`config.mk`:
```
export PLATFORM = asap7
export DESIGN_NAME = mod_instruction_fetch
export DESIGN_NICKNAME = d
export VERILOG_FILES = /design/src/rtl/mod_instruction_fetch.sv
export SDC_FILE = /design/constraint.sdc
export NUM_CORES = 1
export LEC_CHECK = 0
export ABC_CLOCK_PERIOD_IN_PS = 200
export BUFFER_PORTS_ARGS = -buffer_cell BUFx2_ASAP7_75t_R
export CORE_ASPECT_RATIO = 0.9
export CORE_MARGIN = 1.5
export CORE_UTILIZATION = 49
export CORNER = BC
export CTS_CLUSTER_DIAMETER = 8
export DETAILED_ROUTE_END_ITERATION = 10
export PLACE_DENSITY = 0.79
export SYNTH_ARGS = -nofsm -noshare
export SYNTH_HDL_FRONTEND = slang
export SYNTH_SLANG_ARGS = --single-unit
```
`constraint.sdc`:
```
# times in ps, capacitances in fF
create_clock -name clk -period 200 [get_ports clk]
set_input_delay 20 -clock clk [delete_from_list [all_inputs] [get_ports clk]]
set_output_delay 20 -clock clk [all_outputs]
set_load 5 [all_outputs]
```
`src/rtl/mod_instruction_fetch.sv`:
```
// Instruction-fetch sequencer: drives the instruction ROM from the PC and registers
// fetched words into the IF/ID boundary, with stall, redirect and end-of-memory halt.
module mod_instruction_fetch #(
  parameter logic [29:0] RESET_PC = 30'd0
) (
  input  logic        clk,
  input  logic        reset_n,
  output logic [29:0] rom_address,
  input  logic [31:0] rom_instruction,
  input  logic        rom_mem_end,
  input  logic        stall,
  input  logic        redirect_valid,
  input  logic [29:0] redirect_address,
  output logic [31:0] instr,
  output logic [29:0] instr_pc,
  output logic        instr_valid,
  output logic        halted,
  output logic [31:0] fetch_count
);

  localparam int unsigned PC_W    = 30;
  localparam int unsigned INSTR_W = 32;
  localparam int unsigned CNT_W   = 32;

  typedef enum logic {
    ST_RUN  = 1'b0,
    ST_HALT = 1'b1
  } state_t;

  state_t             state, state_nxt;
  logic [PC_W-1:0]    pc, pc_nxt;
  logic [INSTR_W-1:0] instr_nxt;
  logic [PC_W-1:0]    instr_pc_nxt;
  logic               instr_valid_nxt;
  logic [CNT_W-1:0]   fetch_count_nxt;

  // State and IF/ID registers; reset wins over every other input.
  always_ff @(posedge clk) begin
    if (!reset_n) begin
      state       <= ST_RUN;
      pc          <= RESET_PC;
      instr       <= '0;
      instr_pc    <= '0;
      instr_valid <= 1'b0;
      fetch_count <= '0;
    end else begin
      state       <= state_nxt;
      pc          <= pc_nxt;
      instr       <= instr_nxt;
      instr_pc    <= instr_pc_nxt;
      instr_valid <= instr_valid_nxt;
      fetch_count <= fetch_count_nxt;
    end
  end

  // Next-state logic, priority: redirect, stall, end-of-memory, fetch.
  always_comb begin
    state_nxt       = state;
    pc_nxt          = pc;
    instr_nxt       = instr;
    instr_pc_nxt    = instr_pc;
    instr_valid_nxt = instr_valid;
    fetch_count_nxt = fetch_count;

    if (redirect_valid) begin
      state_nxt       = ST_RUN;
      pc_nxt          = redirect_address;
      instr_valid_nxt = 1'b0;
    end else begin
      case (state)
        ST_RUN: begin
          if (!stall) begin
            if (rom_mem_end) begin
              state_nxt       = ST_HALT;
              instr_valid_nxt = 1'b0;
            end else begin
              instr_nxt       = rom_instruction;
              instr_pc_nxt    = pc;
              instr_valid_nxt = 1'b1;
              pc_nxt          = pc + PC_W'(1);
              fetch_count_nxt = fetch_count + CNT_W'(1);
            end
          end
        end
        ST_HALT: begin
          instr_valid_nxt = 1'b0;
        end
        default: begin
          state_nxt = ST_RUN;
        end
      endcase
    end
  end

  assign rom_address = pc;
  assign halted      = (state == ST_HALT);

endmodule

```
=== Word level (Yosys, flattened, before mapping) ===
Index checks and enable logic that the tools add are counted.
W data, S select, Z words.

* Latch bits: 0
* Bits of input ports: 67
* Output and inout bits: 126
* RAM bits: 0
* Register bits: 126
* Memories: 0
* Word-level logic and storage cells: 30
* Bits in read-only memories: 0

* Multiply operators: 0
* Muxes and demuxes: 10
* Add/sub/neg operators: 2
* Equality and inequality tests: 4
* Div/mod/pow operators: 0
* Reduce and logical (&&, ||, !) cells: 3
* Shift-type cells: 0
* Magnitude comparators: 0
* Bitwise operators: 5

{| class="wikitable"
|+ Operators with widths
! cell !! count
|-
| $mux W30 || 4
|-
| $add A32 B1 Y32 const B || 1
|-
| $add A30 B1 Y30 const B || 1
|-
| $mux W1 || 5
|-
| $not A1 Y1 || 5
|-
| $ne A2 B1 Y1 const B || 2
|-
| $ne A2 B2 Y1 const B || 2
|-
| $reduce_and A4 Y1 || 1
|-
| $reduce_and A3 Y1 || 1
|-
| $pmux W1 S2 || 1
|-
| $reduce_or A2 Y1 || 1
|}

=== Logic depth before layout (Yosys ltp) ===
Gate-level depths: netlist of the first run.

* Word-level depth: 5
* Gate-level depth with buffers: 7
* Gate-level depth less buffers: 5

=== Worst setup path before layout of the first run ===
No wires, ideal clock.

* Path type: register to register
* Start: register state, in the netlist halted
* End: register fetch_count[20]
* Data required time: 184.8 ps
* Setup time: 15.2 ps
* Arrival time: 204.1 ps
* Clock period less this slack: 219.3 ps
* Stages on the path, launching flop included: 8
* Path buffers: 2
* Setup slack: -19.3 ps
* Path through: DFFHQNx1 -> INVx2 -> OR5x1 -> BUFx3 -> OR4x2 -> BUFx6f -> OAI21x1 -> AND3x2

* Word-level cells in the longest chain between the ends: 2

{| class="wikitable"
|+ Ends and longest elaborated chain
! item !! line !! RTL
|-
| start: declaration || 30 || <nowiki>state_t state, state_nxt;</nowiki>
|-
| start signal: assignment || 47 || <nowiki>state <= state_nxt;</nowiki>
|-
| $not A1 Y1 (no line) || -- ||
|-
| $reduce_and A4 Y1 (no line) || -- ||
|-
| end signal: assignment || 52 || <nowiki>fetch_count <= fetch_count_nxt;</nowiki>
|-
| end: declaration || 18 || <nowiki>output logic [31:0] fetch_count</nowiki>
|}

Every way passes these cells.
A chain may end at the register's enable or synchronous reset.

=== Worst setup path in the final report of the first run ===
* Start: register pc[1], in the netlist rom_address[1]
* End: register pc[13], in the netlist rom_address[13]

* Word-level cells in the longest chain between the ends: 5

{| class="wikitable"
|+ Ends and longest elaborated chain
! item !! line !! RTL
|-
| start: declaration || 31 || <nowiki>logic [PC_W-1:0] pc, pc_nxt;</nowiki>
|-
| start signal: assignment || 48 || <nowiki>pc <= pc_nxt;</nowiki>
|-
| $add A30 B1 Y30 || 80 || <nowiki>pc_nxt = pc + PC_W'(1);</nowiki>
|-
| $mux W30 || 73 || <nowiki>if (rom_mem_end) begin</nowiki>
|-
| $mux W30 || 72 || <nowiki>if (!stall) begin</nowiki>
|-
| $mux W30 || 70 || <nowiki>case (state)</nowiki>
|-
| $mux W30 || 65 || <nowiki>if (redirect_valid) begin</nowiki>
|}

Every way passes these cells. The select of a mux whose other input is x is not followed.

==> results of run 1 <==
what timing repair did:
action / in CTS / in global routing
resized for setup: 1 / 2
setup buffers: 1 / 4
hold buffers: 91 / 2
pin swaps: 4 / 9
hold endpoints to repair: 63 / 2
endpoints found under the setup margin: 4 / 17
state kept, by name (all words and copies together) (netlist names):
register     count
fetch_count     32
instr           32
instr_pc        30
rom_address     30
halted           1
instr_valid      1
tightest hold or removal path, delay by kind of cell:
| family | cells | cell delay, ps |
|---|---|---|
| compound gates | 1 | 20 |
| buf+inv | 2 | 34 |
area by class of cell:
class / count / area (um2) / area share, %
clock inverters: 2 / 0.190 / 0.151
repair buffers: 363 / 28.2 / 22.6
inverters: 133 / 5.85 / 4.67
clock buffers: 30 / 8.03 / 6.42
flip-flops and latches: 126 / 36.8 / 29.4
multi-input cells: 418 / 43.4 / 34.7
well taps: 92 / 2.68 / 2.14
layer usage:
layer | vias to the layer above | share of wire (%) | wire length [um] | global-route usage [%]
M1 | 3095 | - | - | -
M7 | - | 0 | 0 | 0
M3 | 529 | 47 | 1080 | 20.2
M2 | 4041 | 37 | 858 | 22.3
M6 | 0 | 0 | 0 | 0
M4 | 128 | 11 | 264 | 4.23
M5 | 0 | 4.8 | 111 | 3.18
through the flow:
step	total power [mW]	std cells
finish	3.03	1164
global route	3.08	1164
CTS	3.03	1158
detailed placement	1.40	1034
global placement	1.40	1034
floorplan	1.28	721
placed cells by master (no fill, tap or decap), drive strengths merged:
cell type,count
AO221,6
OR2,56
OAI21,23
AO211,1
XNOR2,19
OR4,36
AND4,1
AO32,3
NAND2,38
OR5,13
AO22,2
BUF,393
AOI21,4
OR3,41
AND5,3
OA21,14
AO21,9
INV,135
DFFHQN,126
AND3,37
NOR2,15
OA211,72
OA222,1
AND2,24
synthesized netlist by cell type (all sizes together):
library cell	count	share of area [%]
AOI21	4	0.52
XNOR2	19	3.5
BUF	44	3.8
AO211	1	0.26
AND4	1	0.11
OR5	13	1.7
OR4	36	4.2
AND3	37	3.7
AO21	9	0.88
AO22	2	0.31
OR2	56	5.6
OA222	1	0.20
AO221	6	0.98
AND5	3	0.39
OR3	41	4.2
OA211	72	9.4
NAND2	38	3.7
AO32	3	0.39
NOR2	15	1.5
AND2	24	2.4
OAI21	23	3.0
INV	133	6.5
OA21	14	1.6
DFFHQN	126	41
worst max-delay path by stage:
stage / start / end / cells after the start
after floorplan: halted / fetch_count[20] / 7
after global placement: fetch_count[1] / fetch_count[11] / 6
after detailed placement: fetch_count[1] / fetch_count[11] / 6
after CTS: rom_address[3] / rom_address[13] / 6
after global routing: rom_address[3] / rom_address[15] / 6
final: rom_address[1] / rom_address[13] / 6
cells by family (layout without fill, tap and decap cells):
family	count (synthesis)	after routing
compound gates	135	135
xor+xnor	19	19
buf+inv	177	528
flops	126	126
simple gates	264	264
power by group:
group | total [mW] | internal (mW) | switching (mW)
Clock | 1.61 | 1.18 | 0.434
Sequential | 1.02 | 1.00 | 0.0206
Combinational | 0.393 | 0.188 | 0.205
Total | 3.03 | 2.37 | 0.659
==> results.sh, run 1 <==
export IMPL_whs_endpoint="rom_address[4]"
export IMPL_gp_congestion=0.563
export IMPL_drive_gt1_share_pct=55.7
export IMPL_die_y_um=15.8
export IMPL_netlist_area_um2=89.3
export IMPL_drt_iter0_markers=143
export IMPL_io_pins=193
export IMPL_remaining_drc_errors=0
export IMPL_place_ws_ps=-3.75
export IMPL_synth_compound_area_share_pct=17.6
export IMPL_yosys_warnings=1
export IMPL_whs_path_depth=3
export IMPL_worst_slew_pin_slew_ps=108
export IMPL_wl_per_cell_um=1.99
export IMPL_ys_seq_area_share_pct=41.1
export IMPL_grt_max_degree=72
export IMPL_critPathTopFamily="simple AND/OR/NAND/NOR gates"
export IMPL_r2r_slack_ps=0.6
export IMPL_fmax_ghz=5.02
export IMPL_rows=46
export IMPL_gr_total_overflow=0
export IMPL_fin_ws_ps=0.649
export IMPL_core_um2=176
export IMPL_cp_end_kind="flip-flop"
export IMPL_cp_arrival_ps=257
export IMPL_synth_simple_area_share_pct=27.4
export IMPL_cts_root_buf="BUFx4"
export IMPL_skew_ps=4.04
export IMPL_ant_nets=0
export IMPL_rsz0062_at_grt="yes"
export IMPL_post_drt_via_cell_ratio=6.70
export IMPL_rr_worst_depth=6
export IMPL_synthCells=721
export IMPL_hold_class="in -> reg"
export IMPL_area_growth_syn_to_layout_pct=40.1
export IMPL_start_kind="flip-flop"
export IMPL_vias=7793
export IMPL_grt_use_total_pct=10.2
export IMPL_cts_sinks=126
export IMPL_peakVddDrop_v=0.00935
export IMPL_clk_pin_slew_ps=12
export IMPL_whs_ps=3.14
export IMPL_drv_slew=0
export IMPL_crit_top_cell="OR4x2"
export IMPL_crit_chain="OR4x2 -> OR4x2 -> BUFx6f -> OR3x4 -> AND3x1 -> OA21x2"
export IMPL_maxCapViolations=0
export IMPL_synth_seq_cells=126
export IMPL_routed_wl_mm=2.31
export IMPL_cts_htree_levels=4
export IMPL_num_fill_cells=843
export IMPL_worst_r2r_endpoint="rom_address[13]"
export IMPL_crit_buf_inv=1
export IMPL_cts_made_buffers=17
export IMPL_tns_ps=0
export IMPL_synth_cell_types=33
export IMPL_grt_pass1_vias=7313
export IMPL_drt_first_pass_iters=4
export IMPL_fin_nets=1126
export IMPL_status="finished, final reports clean"
export IMPL_grt_pass1_wl_mm=3.62
export IMPL_criticalPathCategory="reg -> reg"
export IMPL_placed_area_um2=110
export IMPL_synth_nets=788
export IMPL_final_util_pct=70.9
export IMPL_io_buffers=192
export IMPL_critPathRequiredTime_ps=257
export IMPL_dieArea_um2=272
export IMPL_crit_fanout=7
export IMPL_synthAdderAreaFrac_pct=0
export IMPL_cts_tree="built"
export IMPL_start_util_pct=50.6
export IMPL_antenna_cells=0
export IMPL_p_per_area_mw_per_mm2=24200
export IMPL_reg2reg_from="rom_address[1]"
export IMPL_dpl_hpwl_mm=1.67
export IMPL_finalInstanceArea_um2=125
export IMPL_slew_headroom_pct=66.2
export IMPL_critPathMaxStageDelay_ps=41
export IMPL_min_from="reset_n"
export IMPL_cts_buffer_depth=2
export IMPL_die_width_um=17.2
export IMPL_clkLatencyLatePin_ps=63
export IMPL_synth_comb_area_leader="simple AND/OR/NAND/NOR gates"
export IMPL_layout_min_cycle_time_ps=199
export IMPL_synth_area_per_cell_um2=0.124
export IMPL_synthXorXnorAreaFrac_pct=3.51
export IMPL_leakage_nw=90.1
export IMPL_cpMaxStageDelayCell="OR4x2"
export IMPL_timing_final_hold_violations=0
export IMPL_setup_viol=0
export IMPL_period_share_pct=99.7
(Power assumes the default switching activity.)
==> run 2, diff against run 1 <==
--- a/config.mk
+++ b/config.mk
@@ -9,11 +9,12 @@
 export BUFFER_PORTS_ARGS = -buffer_cell BUFx2_ASAP7_75t_R
 export CORE_ASPECT_RATIO = 0.9
 export CORE_MARGIN = 1.5
-export CORE_UTILIZATION = 49
+export CORE_UTILIZATION = 50
 export CORNER = BC
+export CTS_BUF_LIST = BUFx4_ASAP7_75t_R
 export CTS_CLUSTER_DIAMETER = 8
 export DETAILED_ROUTE_END_ITERATION = 10
-export PLACE_DENSITY = 0.79
+export PLACE_DENSITY = 0.8
 export SYNTH_ARGS = -nofsm -noshare
 export SYNTH_HDL_FRONTEND = slang
 export SYNTH_SLANG_ARGS = --single-unit
==> run 2 against run 1 <==
  * First-iteration DRC count up 6.3%
  * Sequential share of layout area up 1.8 points
  * Maximum frequency up 0.46%
  * Cell count down 2.0%
  * Critical path type unchanged
  * Largest power group is now registers
==> results.sh, run 2 (synthesis results as in run 1) <==
export IMPL_status="finished, final reports clean"
export IMPL_whs_path_depth=4
export IMPL_cpMaxStageDelayCell="OR5x2"
export IMPL_power_mw=2.00
export IMPL_worst_slew_pin_slew_ps=107
export IMPL_vias=7696
export IMPL_whs_ps=2.29
export IMPL_crit_buf_inv=1
export IMPL_num_fill_cells=906
export IMPL_placed_area_um2=110
export IMPL_cts_root_buf="BUFx4"
export IMPL_drive_gt1_share_pct=54.6
export IMPL_top_regs="fetch_count: 32 flops, instr: 32 flops"
export IMPL_finalInstanceArea_um2=118
export IMPL_ant_nets=0
export IMPL_layout_min_cycle_time_ps=198
export IMPL_post_drt_via_cell_ratio=6.74
export IMPL_drv_slew=0
export IMPL_dieArea_um2=268
export IMPL_wl_per_cell_um=1.94
export IMPL_tns_ps=0
export IMPL_cts_made_buffers=17
export IMPL_timing_final_hold_violations=0
export IMPL_peakVddDrop_v=0.00508
export IMPL_die_y_um=15.7
export IMPL_grt_pass1_vias=6738
export IMPL_final_common_cell="BUFx2"
export IMPL_final_cell_mix="263 x BUFx2, 132 x INVx1, 125 x DFFHQNx1"
export IMPL_critPathTopFamily="simple AND/OR/NAND/NOR gates"
export IMPL_rows=46
export IMPL_rsz0062_at_grt="yes"
export IMPL_p_per_area_mw_per_mm2=17000
export IMPL_cp_arrival_ps=245
export IMPL_cp_end_kind="flip-flop"
export IMPL_gr_total_overflow=0
export IMPL_cts_tree="built"
export IMPL_critPathRequiredTime_ps=246
export IMPL_remaining_drc_errors=0
export IMPL_core_um2=174
export IMPL_grt_pass1_wl_mm=3.34
export IMPL_slew_headroom_pct=66.7
export IMPL_die_width_um=17.1
export IMPL_clk_pin_slew_ps=17
export IMPL_setup_viol=0
export IMPL_start_util_pct=51.2
export IMPL_drt_first_pass_iters=4
export IMPL_regArea_um2=36.8
export IMPL_antenna_cells=0
export IMPL_crit_fanout=5
export IMPL_fmax_ghz=5.04
export IMPL_grt_max_degree=55
export IMPL_crit_chain="OR2x2 -> OR5x1 -> BUFx3 -> OR5x2 -> OAI21x1 -> OA211x2"
export IMPL_cts_htree_levels=4
export IMPL_dpl_hpwl_mm=1.66
export IMPL_clkLatencyLatePin_ps=54
export IMPL_period_share_pct=99.2
export IMPL_hold_class="in -> reg"
export IMPL_cp_depth=6
export IMPL_skew_ps=3.80
export IMPL_cts_buffer_depth=2
export IMPL_maxCapViolations=0
export IMPL_drt_iter0_markers=152
export IMPL_io_buffers=192
export IMPL_routed_wl_mm=2.22
export IMPL_gp_congestion=0.552
export IMPL_cts_sinks=126
export IMPL_leakage_nw=82.5
export IMPL_io_pins=193
export IMPL_fin_nets=1105
export IMPL_grt_use_total_pct=9.64
export IMPL_criticalPathCategory="reg -> reg"
export IMPL_rr_worst_depth=6
export IMPL_critPathMaxStageDelay_ps=41
export IMPL_start_kind="flip-flop"
export IMPL_multi_input_area_um2=43.4
export IMPL_area_growth_syn_to_layout_pct=32.0
run 2: changes by cell type in the layout (fill, tap and decap cells not counted), sizes merged:
cell  delta
BUF     -31
INV      +8
run 2: layout make-up:
class | instances | share of cell area (%)
inverter | 133 | 4.96
multi-input combinational | 418 | 36.8
timing repair buffer | 342 | 22.5
tap | 92 | 2.28
clock buffer | 20 | 1.73
sequential | 126 | 31.2
clock inverter | 10 | 0.544
run 2: where the power goes:
group | internal, mW | switching, mW | total, mW
registers | 0.997 | 0.0208 | 1.02
clock network | 0.256 | 0.347 | 0.603
logic | 0.181 | 0.200 | 0.381
total | 1.43 | 0.568 | 2.00
run 2: path summary, 6_finish.rpt:
check	from	end	slack, ps
worst max-delay path	fetch_count[2]	fetch_count[30]	2
worst min-delay path	redirect_address[11]	rom_address[11]	2
worst max register to register	fetch_count[2]	fetch_count[30]	2
worst min register to register	fetch_count[18]	fetch_count[18]	47
run 2: through the flow:
stage	utilization, %	worst slack, ps	cells
finish	67.6	1.57	1141
detailed placement	62.9	-9.47	1036
CTS	66.0	0.295	1104
global route	67.6	-2.58	1141
global placement	62.9	-6.26	1036
floorplan	-	-15.2	721
run 2: repair_timing:
action | in CTS | in global routing
setup buffers | 1 | 3
hold endpoints to repair | 27 | 34
resized for setup | 1 | 1
hold buffers | 37 | 34
pin swaps | 5 | 9
setup endpoints to repair | 10 | 9
run 2: worst register-to-register path, stage delays in order, from the launching register on:
cell and delay [ps]:
DFFHQNx1 39, OR2x2 20, OR5x1 40, BUFx3 20, OR5x2 41, OAI21x1 12
OA211x2 20
run 2: routing by layer:
layer  GRT usage (%)  vias to the layer above  wire length (um)
M1                 -                     3050                 -
M2              22.3                     3991               825
M3              18.3                      534              1020
M4              3.84                      121               277
M5              2.70                        0                97
M6                 0                        0                 0
M7                 0                        -                 0
==> run 3, diff against run 2 <==
--- a/config.mk
+++ b/config.mk
@@ -14,7 +14,7 @@
 export CTS_BUF_LIST = BUFx4_ASAP7_75t_R
 export CTS_CLUSTER_DIAMETER = 8
 export DETAILED_ROUTE_END_ITERATION = 10
-export PLACE_DENSITY = 0.8
+export PLACE_DENSITY_LB_ADDON = 0.12
 export SYNTH_ARGS = -nofsm -noshare
 export SYNTH_HDL_FRONTEND = slang
 export SYNTH_SLANG_ARGS = --single-unit
==> run 3 against run 2 <==
  * The run now ends with negative setup slack unresolved
  * Global-route usage is 0.39 points higher
  * Clock power increased by 4.8%
  * Clock-buffer cell count decreased by 1
  * Die area is the same
  * Cell count decreased by 0.18%
  * Non-clock buffer count is 4 lower
  * Highest routed layer unchanged
  * Worst hold slack better by 0.95 ps
  * Critical endpoint is now rom_address[13]
  * Critical path type unchanged
  * Register-to-register slack got worse by 3 ps
  * Sequential cell count unchanged
==> results.sh, run 3 (synthesis results as in run 1) <==
export IMPL_top_regs="fetch_count: 32 flops, instr: 32 flops"
export IMPL_drive_gt1_share_pct=54.4
export IMPL_finalInstanceArea_um2=118
export IMPL_status="complete, but fails checks"
export IMPL_cp_arrival_ps=253
export IMPL_drt_iter0_markers=150
export IMPL_remaining_drc_errors=0
export IMPL_cts_root_buf="BUFx4"
export IMPL_timing_final_hold_violations=0
export IMPL_leakage_nw=82.4
export IMPL_final_common_cell="BUFx2"
export IMPL_switching_share_pct=29.4
export IMPL_cts_made_buffers=17
export IMPL_rows=46
export IMPL_grt_max_degree=88
export IMPL_power_share_clock_pct=31.1
export IMPL_clkLatencyLatePin_ps=55
export IMPL_setup_viol=2
export IMPL_cp_end_kind="flip-flop"
export IMPL_rsz0062_at_grt="yes"
export IMPL_die_y_um=15.7
export IMPL_vias=7717
export IMPL_hold_class="in -> reg"
export IMPL_fin_cells=1139
export IMPL_placed_area_um2=109
export IMPL_drt_first_pass_iters=4
export IMPL_min_from="redirect_address[10]"
export IMPL_layout_min_cycle_time_ps=201
export IMPL_p_per_area_mw_per_mm2=17200
export IMPL_worst_slew_pin_slew_ps=121
export IMPL_dp_cells=1030
export IMPL_grt_pass1_vias=7303
export IMPL_fmax_ghz=4.96
export IMPL_cts_buffer_depth=2
export IMPL_antenna_cells=0
export IMPL_routed_wl_mm=2.24
export IMPL_criticalPathCategory="reg -> reg"
export IMPL_drv_slew=0
export IMPL_fin_nets=1101
export IMPL_peakVddDrop_v=0.00591
export IMPL_tns_ps=-1.73
export IMPL_final_cell_mix="268 x BUFx2, 132 x INVx1, 125 x DFFHQNx1"
export IMPL_combPwrFrac_pct=18.7
export IMPL_reg2reg_from="rom_address[2]"
export IMPL_fin_ws_ps=-1.41
export IMPL_start_kind="flip-flop"
export IMPL_critPathRequiredTime_ps=251
export IMPL_power_internal_mw=1.43
export IMPL_dieArea_um2=268
export IMPL_area_growth_syn_to_layout_pct=31.9
export IMPL_gp_congestion=0.574
export IMPL_cts_sinks=126
export IMPL_start_util_pct=51.2
export IMPL_cts_tree="built"
export IMPL_wl_per_cell_um=1.97
export IMPL_gr_total_overflow=0
export IMPL_dpl_hpwl_mm=1.71
export IMPL_io_buffers=192
export IMPL_slew_headroom_pct=62.2
export IMPL_period_share_pct=101
export IMPL_post_drt_via_cell_ratio=6.78
export IMPL_power_net_switching_mw=0.596
export IMPL_ant_nets=0
export IMPL_grt_pass1_wl_mm=3.49
export IMPL_crit_fanout=8
export IMPL_grt_use_total_pct=10.0
export IMPL_skew_ps=4.19
export IMPL_core_um2=174
export IMPL_maxCapViolations=0
export IMPL_cts_htree_levels=4
export IMPL_die_width_um=17.1
export IMPL_violations="negative setup slack"
export IMPL_power_frac_seq_pct=50.2
export IMPL_io_pins=193
export IMPL_startpoint="rom_address[2]"
export IMPL_clk_pin_slew_ps=18
-- run 3: final cells by class --
class / instances / area (um2)
fill: 929 / 56.6
tap: 92 / 2.68
clock inverter: 13 / 0.948
sequential: 126 / 36.8
inverter: 133 / 5.85
clock buffer: 19 / 1.94
multi-input combinational: 418 / 43.4
timing repair buffer: 338 / 26.2
-- run 3: path summary, 6_finish.rpt --
kind                          end  slack (ps)  cells after the start
setup / recovery  rom_address[13]          -1                      6
hold reg to reg   fetch_count[18]          47                      2
setup reg to reg  rom_address[13]          -1                      6
hold / removal    rom_address[10]           3                      5
-- run 3: layer usage --
metal	up-vias	routed length, um	track usage, %
M6	0	0	0
M4	133	224	3.42
M3	516	1090	20.5
M5	0	114	3.07
M2	4025	817	21.6
M1	3043	-	-
M7	-	0	0
-- run 3: power by group through the flow --
stage / Clock (mW) / Sequential [mW] / Combinational (mW)
after floorplan: 0 / 1.05 / 0.232
after global placement: 0 / 1.05 / 0.342
after detailed placement: 0 / 1.05 / 0.345
after CTS: 0.637 / 1.02 / 0.377
after global routing: 0.667 / 1.02 / 0.394
final: 0.632 / 1.02 / 0.379
-- run 3: worst max-delay path, cell delays in order (launching register included) --
cell      delay, ps
DFFHQNx2         44
OR4x2            32
OR4x2            41
BUFx6f           19
OR3x4            32
AND3x1           13
OA21x2           16
-- run 3: timing repair --
item,CTS,global route
pin swaps,5,6
endpoints found under the hold margin,60,5
setup buffers,0,1
cloned,0,0
setup endpoints to repair,6,16
hold buffers,71,5
resized for setup,1,1
-- run 3: metrics by stage --
stage / total power [mW] / hold WS, ps / worst slack [ps] / utilization, %
floorplan: 1.28 / 22.6 / -15.2 / -
global placement: 1.39 / 35.3 / -2.56 / 62.6
detailed placement: 1.40 / 35.6 / -4.12 / 62.6
CTS: 2.03 / 0.0548 / -0.602 / 67.2
global route: 2.08 / 0.717 / -3.28 / 67.6
finish: 2.03 / 3.24 / -1.41 / 67.6
